## src/rtl/play_scheduler.sv

```systemverilog
// play_scheduler: turns decoded command bytes into track/volume changes for
// the mp3 engine. Every track switch is muted, switched, then restored, each
// step waiting on the engine's req/ack handshake with a timeout fallback.
//
// state   | meaning
// --------+----------------------------------------------------------
// IDLE    | waiting for a command or a pending end-of-file advance
// EXEC    | decode the latched command byte (one cycle)
// VOL     | write {att,att} to the engine after a volume command
// MUTE    | write the mute word before switching tracks
// SWITCH  | num takes the pending track, request an engine restart
// RESTORE | write {att,att} back after the switch
module play_scheduler #(
  parameter logic [7:0]  INIT_ATT    = 8'h20,
  parameter logic [7:0]  VOL_STEP    = 8'h10,
  parameter logic [7:0]  MAX_ATT     = 8'hF0,
  parameter int          LOOP_ALL    = 1,
  parameter logic [23:0] ACK_TIMEOUT = 24'd10_000_000
) (
  input  logic        i_clk,
  input  logic        i_init,
  input  logic [7:0]  i_cmd_byte,
  input  logic        i_cmd_valid,
  output logic        o_cmd_ready,
  input  logic        i_track_done,
  output logic [1:0]  o_num,
  output logic [15:0] o_volume,
  output logic        o_paused,
  output logic        o_vol_req,
  input  logic        i_vol_ack,
  output logic        o_trk_req,
  input  logic        i_trk_ack,
  output logic        o_err
);

  localparam logic [2:0] S_IDLE    = 3'd0;
  localparam logic [2:0] S_EXEC    = 3'd1;
  localparam logic [2:0] S_VOL     = 3'd2;
  localparam logic [2:0] S_MUTE    = 3'd3;
  localparam logic [2:0] S_SWITCH  = 3'd4;
  localparam logic [2:0] S_RESTORE = 3'd5;

  localparam logic [15:0] MUTE_WORD = 16'hFEFE;

  logic [2:0]  r_state;
  logic [7:0]  r_cmd;
  logic [1:0]  r_num;
  logic [1:0]  r_pend_trk;
  logic [7:0]  r_att;
  logic [15:0] r_volume;
  logic        r_paused;
  logic        r_vol_req;
  logic        r_trk_req;
  logic        r_err;
  logic        r_done_pend;
  logic [23:0] r_cnt;

  logic        w_req;
  logic        w_ack;
  logic        w_cnt_end;
  logic        w_adv;
  logic        w_tmo;
  logic [7:0]  w_att_up;
  logic [7:0]  w_att_dn;
  logic [8:0]  w_att_sum;
  logic        w_is_trk;
  logic [1:0]  w_tgt;

  // Handshake bookkeeping and command decode helpers.
  always_comb begin
    w_req     = r_vol_req | r_trk_req;
    w_ack     = (r_state == S_SWITCH) ? i_trk_ack : i_vol_ack;
    w_cnt_end = (r_cnt == ACK_TIMEOUT - 24'd1);
    // An ack seen before req is up is ignored because w_req gates both paths.
    w_adv     = w_req & (w_ack | w_cnt_end);
    w_tmo     = w_req & ~w_ack & w_cnt_end;
    w_att_up  = (r_att >= VOL_STEP) ? (r_att - VOL_STEP) : 8'h00;
    w_att_sum = {1'b0, r_att} + {1'b0, VOL_STEP};
    w_att_dn  = (w_att_sum > {1'b0, MAX_ATT}) ? MAX_ATT : w_att_sum[7:0];
    w_is_trk  = (r_cmd == 8'h02) || (r_cmd == 8'h03) || (r_cmd[7:2] == 6'b000100);
    w_tgt     = r_cmd[1:0];
    if (r_cmd == 8'h02) begin
      w_tgt = r_num + 2'd1;
    end else if (r_cmd == 8'h03) begin
      w_tgt = r_num - 2'd1;
    end
  end

  // Sequencer state, owned playback settings and engine requests.
  always_ff @(posedge i_clk) begin
    if (i_init) begin
      r_state     <= S_IDLE;
      r_cmd       <= 8'h00;
      r_num       <= 2'd0;
      r_pend_trk  <= 2'd0;
      r_att       <= INIT_ATT;
      r_volume    <= {INIT_ATT, INIT_ATT};
      r_paused    <= 1'b0;
      r_vol_req   <= 1'b0;
      r_trk_req   <= 1'b0;
      r_err       <= 1'b0;
      r_done_pend <= 1'b0;
      r_cnt       <= 24'd0;
    end else begin
      case (r_state)
        S_IDLE: begin
          if (i_cmd_valid) begin
            r_cmd   <= i_cmd_byte;
            r_state <= S_EXEC;
          end else if (r_done_pend && !r_paused) begin
            r_done_pend <= 1'b0;
            if (LOOP_ALL == 0 && r_num == 2'd3) begin
              r_paused <= 1'b1;
            end else begin
              r_pend_trk <= r_num + 2'd1;
              r_cnt      <= 24'd0;
              r_state    <= S_MUTE;
            end
          end
        end
        S_EXEC: begin
          r_cnt <= 24'd0;
          if (r_cmd == 8'h01) begin
            r_paused <= ~r_paused;
            r_state  <= S_IDLE;
          end else if (r_cmd == 8'h04) begin
            r_att   <= w_att_up;
            r_state <= S_VOL;
          end else if (r_cmd == 8'h05) begin
            r_att   <= w_att_dn;
            r_state <= S_VOL;
          end else if (w_is_trk && (w_tgt != r_num)) begin
            r_pend_trk <= w_tgt;
            r_state    <= S_MUTE;
          end else begin
            r_state <= S_IDLE;
          end
        end
        S_VOL, S_MUTE, S_SWITCH, S_RESTORE: begin
          if (!w_req) begin
            // Entry cycle: present the data, raise req on the next edge.
            if (r_state == S_SWITCH) begin
              r_trk_req <= 1'b1;
            end else begin
              r_vol_req <= 1'b1;
              r_volume  <= (r_state == S_MUTE) ? MUTE_WORD : {r_att, r_att};
            end
          end else begin
            r_cnt <= r_cnt + 24'd1;
            if (w_adv) begin
              r_vol_req <= 1'b0;
              r_trk_req <= 1'b0;
              r_cnt     <= 24'd0;
              if (w_tmo) begin
                r_err <= 1'b1;
              end
              case (r_state)
                S_MUTE: begin
                  r_num   <= r_pend_trk;
                  r_state <= S_SWITCH;
                end
                S_SWITCH: r_state <= S_RESTORE;
                default:  r_state <= S_IDLE;
              endcase
            end
          end
        end
        default: r_state <= S_IDLE;
      endcase
      // Placed last so an end-of-file pulse is never dropped by a clear above.
      if (i_track_done) begin
        r_done_pend <= 1'b1;
      end
    end
  end

  assign o_cmd_ready = (r_state == S_IDLE);
  assign o_num       = r_num;
  assign o_volume    = r_volume;
  assign o_paused    = r_paused;
  assign o_vol_req   = r_vol_req;
  assign o_trk_req   = r_trk_req;
  assign o_err       = r_err;

endmodule

```

## config.mk

```make
export PLATFORM = asap7
export DESIGN_NAME = play_scheduler
export DESIGN_NICKNAME = d
export VERILOG_FILES = /design/src/rtl/play_scheduler.sv
export SDC_FILE = /design/constraint.sdc
export NUM_CORES = 1
export LEC_CHECK = 0
export BUFFER_PORTS_ARGS = -buffer_cell BUFx2_ASAP7_75t_R
export CAP_MARGIN = 15
export CORE_UTILIZATION = 60
export CORNER = BC
export CTS_BUF_LIST = BUFx16f_ASAP7_75t_R
export DETAILED_ROUTE_END_ITERATION = 10
export MAX_ROUTING_LAYER = M5
export PLACE_DENSITY = 0.83
export REMOVE_ABC_BUFFERS = 1
export SYNTH_ARGS = -nofsm -noshare
export SYNTH_HDL_FRONTEND = slang
export SYNTH_SLANG_ARGS = --single-unit
```

## constraint.sdc

```tcl
# times in ps, capacitances in fF
create_clock -name i_clk -period 417 [get_ports i_clk]
set_clock_uncertainty 10 [all_clocks]
set_input_delay 41.7 -clock i_clk [delete_from_list [all_inputs] [get_ports i_clk]]
set_output_delay 41.7 -clock i_clk [all_outputs]
set_load 10 [all_outputs]
```

==> reports/results.tsv, run 1 <==
stage	metric	value	unit
outcome	outcome	complete, no violations	
clocking	cts_made_buffers	5	
global_route	grt_pass1_wl	1200	um
placed_design	place_ws	118	ps
timing	tightest_slew	101	ps
cells_and_area	final_common_cell	DFFHQNx1	
timing	period_share	0.713	
logic_synthesis	synthFlopType	DFFHQNx1	
cells_and_area	fin_area	46.5	sq um
route	vias	2883	
global_route	grt_usage	0.106	
global_route	grt.overflow.total	0	
cells_and_area	fin_util	0.686	
timing	holdWs	14.5	ps
timing	max_freq	3360	MHz
clocking	cts_tree	built	
clocking	cts-resized-gates	0	
clocking	cts_root_buf	BUFx16f	
floorplan	rows	30	
clocking	clock-sinks	54	
route	wl_m2	276	um
worst_setup_path	r2r_slack	119	ps
cells_and_area	area_growth_syn_to_layout	9.18	%
placed_design	placed_area	44.7	sq um
route	drc_errors	0	
clocking	cts_hold_buf	0	
clocking	clkLatencyLatePin	33	ps
worst_setup_path	crit_arrival	311	ps
cells_and_area	final_net_count	365	
cells_and_area	drive_above_1_share	0.310	
logic_synthesis	synth_seq_area_share	0.370	
route	m4_length	35	um
logic_synthesis	ys_ff_latch	54	
worst_setup_path	required	430	ps
cells_and_area	antenna_cells	0	
route	first_pass_iters	3	
worst_setup_path	critPathCapture	r_cnt[21]	
clocking	htreeDepth	2	
logic_synthesis	syn-instance-count	335	
power_and_ir_drop	ir_drop	4450	uV
route	wire_per_inst	1.68	um
logic_synthesis	async_flop_share	0	
route	ant_nets	0	
clocking	clockBufferDepth	2	
timing	relSlewSlack	0.683	
logic_synthesis	syn_area	42.6	sq um
cells_and_area	fillers	379	
worst_setup_path	timing.rr.start	r_state[2]	
worst_setup_path	cp-end-kind	flip-flop	
worst_setup_path	critPathKind	reg2reg	
clocking	clk_pin_slew	9	ps
cells_and_area	mostFrequentLayoutCells	DFFHQNx1, BUFx2, INVx1	
global_route	grt_start_max_net_pins	25	
placed_design	portBuffers	36	
placed_design	dp.cells	404	
floorplan	initial_core_util	0.628	
logic_synthesis	syn_area_per_cell	0.127	sq um
hold_path	min_path_type	in2reg	
worst_setup_path	cp-startpoint	r_state[2]	
floorplan	die-width	10.4	um
floorplan	die_area	109	sq um
logic_synthesis	yosysUniqueCellTypes	31	
timing	drv_slew	0	
route	routed_via_density	7.00	
floorplan	pin_count	37	
worst_setup_path	r2r_end	r_cnt[21]	
power_and_ir_drop	p_leak	29.0	nW
floorplan	core	67.8	sq um
worst_setup_path	rr_worst_depth	6	
cells_and_area	stdcell_count	412	
worst_setup_path	critPathLaunchType	flip-flop	
timing	hold_violations	0	
timing	setup_tns	0	ps
route	routed_wl	692	um
placed_design	dp_hpwl	504	um
timing	min_period	298	ps
floorplan	chipHeight	10.4	um
run	cap_viol_max_count	0	
timing	rsz0062_at_grt	no	
placed_design	place_congestion	0.584	
global_route	grt_pass1_vias	2767	
route	wl_m3	361	um
worst_setup_path	path_max_fanout	17	
logic_synthesis	ys.warnings.count	1	
clocking	cts_setup_buffers	0	
timing	finalSetupViolCount	0	
power_and_ir_drop	total_power	802	uW
power_and_ir_drop	power.density	17300	mW/mm^2
route	drtIter0Drc	51	
timing	setup_slack	119	ps
-- layout make-up --
type | instances | area [sq um] | area share
repair buffers | 36 | 2.62 | 0.0564
multi-input cells | 220 | 23.1 | 0.497
well taps | 60 | 1.75 | 0.0376
clock buffers | 5 | 1.60 | 0.0345
clock inverters | 3 | 0.160 | 0.00345
inverters | 34 | 1.49 | 0.0320
flip-flops and latches | 54 | 15.7 | 0.339
-- where the power goes --
group          switching, mW  leakage, nW  internal [mW]  total [mW]
Sequential            0.0356         8.77          0.244       0.280
Clock                 0.0724         1.71          0.111       0.184
Combinational          0.215         18.5          0.124       0.339
Total                  0.323         29.0          0.479       0.802
-- metal layers --
metal  up-vias  GRT usage  share of wire
M7           -          -              0
M6           0          -              0
M5           0     0.0208          0.026
M4          31     0.0166          0.051
M3         120      0.176           0.52
M2        1539      0.179           0.40
M1        1193          -              -
-- how the worst min path moves through the flow --
stage | startpoint | end | slack, ps | cells after the start
final | i_track_done | r_done_pend | 15 | 3
after global placement | o_err | o_err | 27 | 1
after global routing | i_track_done | r_done_pend | 14 | 3
after floorplan | o_err | o_err | 25 | 1
after CTS | i_track_done | r_done_pend | 13 | 3
after detailed placement | o_err | o_err | 27 | 1
-- critical path, stage by stage (launching register included) --
cell	delay, ps
DFFHQNx1	75
AND3x1	36
OA31x2	28
OR4x1	55
OR5x1	42
XOR2x2	25
AND2x2	14
-- cells in the mapped netlist (2+ instances only) --
cell type  instances  area, sq um
OA211x2           16         1.87
OR5x1              4        0.467
AND5x1             3        0.350
BUFx6f             3        0.437
OR4x1             13         1.33
AO221x1            4        0.583
AND3x1            22         1.92
AND4x1             8        0.816
NAND2x1           22         1.92
OAI21x1           11         1.28
XNOR2x2            4        0.642
BUFx2             23         1.68
AOI211x1           2        0.350
AOI21x1           10         1.17
AND2x2            18         1.57
NOR2x1            11        0.962
DFFHQNx1          54         15.7
INVx1             34         1.49
AO22x1             2        0.262
XOR2x2            12         1.92
OA21x2             9        0.919
OR3x1             24         2.10
AO21x1            15         1.31
OR2x2              4        0.350
-- kinds of logic after synthesis --
family	Yosys count	share of synthesized area
buffers and inverters	61	0.0873
flip-flops	54	0.370
AND/OR/NAND/NOR	131	0.284
XOR/XNOR	16	0.0603
AO/OA/AOI/OAI	73	0.199
-- flip-flops by register name, summed over array words and instances (netlist names) --
signal	flops
r_state	3
o_vol_req	1
o_err	1
r_pend_trk	2
o_trk_req	1
o_paused	1
r_att	4
r_cnt	24
o_volume	6
r_cmd	8
r_done_pend	1
o_num	2
No activity file was read; power rests on OpenSTA's default activity.
==> run 2, diff against run 1 <==
Settings changed: CORE_UTILIZATION 60 to 53, PLACE_DENSITY 0.83 to 0.78.
Clock period 417 ps to 240 ps, I/O delays scaled along.
==> run 2 against run 1 <==
  * Total power is 84% higher
  * Via count is 6.7% higher
  * Global-route usage is 0.58 points lower
  * Sequential share of layout area is 2.2 points lower
  * Cell count is 9.5% higher
  * Critical endpoint unchanged
  * Utilization is 3.9 points lower
  * Wire length is 6.5% higher
  * Die area is 11% higher
==> reports/results.tsv, run 2 (synthesis gave the netlist of run 1 again) <==
stage	metric	value	unit
outcome	outcome	complete, no violations	
clocking	cts_tree	built	
floorplan	initial_core_util	0.553	
timing	max_freq	4230	MHz
timing	hold_violations	0	
clocking	clock-sinks	54	
hold_path	min_path_type	in2reg	
worst_setup_path	critPathKind	reg2reg	
cells_and_area	seqCellArea	15.7	sq um
clocking	cts_root_buf	BUFx16f	
run	cap_viol_max_count	0	
worst_setup_path	cp_slowest_stage_delay	52	ps
cells_and_area	fin_util	0.647	
timing	setup_tns	0	ps
global_route	grt_usage	0.100	
cells_and_area	stdcell_count	451	
timing	holdWs	1.44	ps
worst_setup_path	crit_arrival	250	ps
route	drtIter0Drc	68	
cells_and_area	largest_reg_flops	24	
timing	relSlewSlack	0.746	
timing	tightest_slew	81.3	ps
route	m4_length	47	um
cells_and_area	top_register	r_cnt	
clocking	clockBufferDepth	2	
global_route	grt_pass1_vias	2970	
power_and_ir_drop	ir_drop	7330	uV
placed_design	dp_hpwl	574	um
global_route	grt_start_max_net_pins	19	
power_and_ir_drop	total_power	1.47	mW
cells_and_area	multi_input_area	23.1	sq um
timing	finalSetupViolCount	0	
route	ant_nets	0	
placed_design	dp.cells	439	
clocking	htreeDepth	2	
worst_setup_path	worst-path-buf-inv	1	
floorplan	chipHeight	11.0	um
cells_and_area	mostFrequentLayoutCells	DFFHQNx1, BUFx2, INVx1	
cells_and_area	drive_above_1_share	0.372	
floorplan	die-width	11.0	um
placed_design	portBuffers	36	
cells_and_area	antenna_cells	0	
cells_and_area	area_growth_syn_to_layout	16.9	%
route	vias	3077	
route	routed_wl	737	um
route	first_pass_iters	4	
worst_setup_path	critPathLaunchType	flip-flop	
worst_setup_path	cp_top_family	simple AND/OR/NAND/NOR gates	
power_and_ir_drop	power.density	29600	mW/mm^2
global_route	grt_pass1_wl	1240	um
route	routed_via_density	6.82	
floorplan	die_area	120	sq um
worst_setup_path	cp-end-kind	flip-flop	
timing	rsz0062_at_grt	no	
floorplan	rows	32	
worst_setup_path	path_max_fanout	11	
cells_and_area	fillers	410	
timing	drv_slew	0	
route	wl_m3	389	um
cells_and_area	final_common_cell	DFFHQNx1	
route	drc_errors	0	
timing	period_share	0.984	
clocking	cts_made_buffers	5	
route	wire_per_inst	1.63	um
route	wl_m2	277	um
floorplan	core	77.0	sq um
cells_and_area	final_net_count	400	
global_route	grt.overflow.total	0	
worst_setup_path	worstPathCellList	XOR2x2 -> AND2x2 -> OR4x1 -> BUFx6f -> OR5x1 -> XOR2x2 -> AND2x2	
clocking	clkLatencyLatePin	33	ps
worst_setup_path	required	254	ps
worst_setup_path	r2r_slack	4	ps
worst_setup_path	slowest_stage	DFFHQNx1	
clocking	clk_pin_slew	10	ps
placed_design	place_congestion	0.601	
power_and_ir_drop	p_leak	33.3	nW
timing	min_period	236	ps
floorplan	pin_count	37	
-- run 2: changes by cell type in the layout (fill, tap and decap cells not counted) --
cell and change:
BUFx3 +30, BUFx6f +2, INVx5 +1, BUFx2 +3, INVx2 -1
-- run 2: metal layers --
| metal | track usage | part of all wire |
|---|---|---|
| M7 | - | 0 |
| M6 | - | 0 |
| M2 | 0.154 | 0.38 |
| M3 | 0.171 | 0.53 |
| M5 | 0.0207 | 0.031 |
| M4 | 0.0256 | 0.064 |
-- run 2: path summary, 6_finish.rpt --
check / startpoint / endpoint / cells after the start
worst max-delay path: r_state[2] / r_cnt[21] / 7
worst max register to register: r_state[2] / r_cnt[21] / 7
worst min-delay path: i_cmd_byte[3] / r_cmd[3] / 2
worst min register to register: o_err / o_err / 1
-- run 2: stage by stage --
stage | area [sq um] | setup slack (ps)
5_1_grt | 49.8 | 1.29
3_3_place_gp | 47.7 | 2.82
4_1_cts | 49.7 | 2.07
6_report | 49.8 | 3.81
3_5_place_dp | 47.7 | 0.558
2_1_floorplan | 40.4 | -77.0
-- run 2: final cells by class --
class,instances,area share
Clock inverter,3,0.00410
Clock buffer,5,0.0322
Sequential cell,54,0.316
Inverter,34,0.0299
Multi-Input combinational cell,220,0.464
Tap cell,64,0.0375
Timing Repair Buffer,71,0.116
-- run 2: what timing repair did --
item	in CTS	in global routing
hold buffers	3	0
endpoints found under the hold margin	3	0
resized for setup	0	0
endpoints found under the setup margin	0	2
setup buffers	0	1
-- run 2: power by group --
part / internal, mW / leakage, nW / total, mW / switching (mW)
Sequential: 0.424 / 8.77 / 0.465 / 0.0412
Combinational: 0.273 / 22.7 / 0.681 / 0.409
Clock: 0.196 / 1.76 / 0.327 / 0.132
Total: 0.893 / 33.3 / 1.47 / 0.582
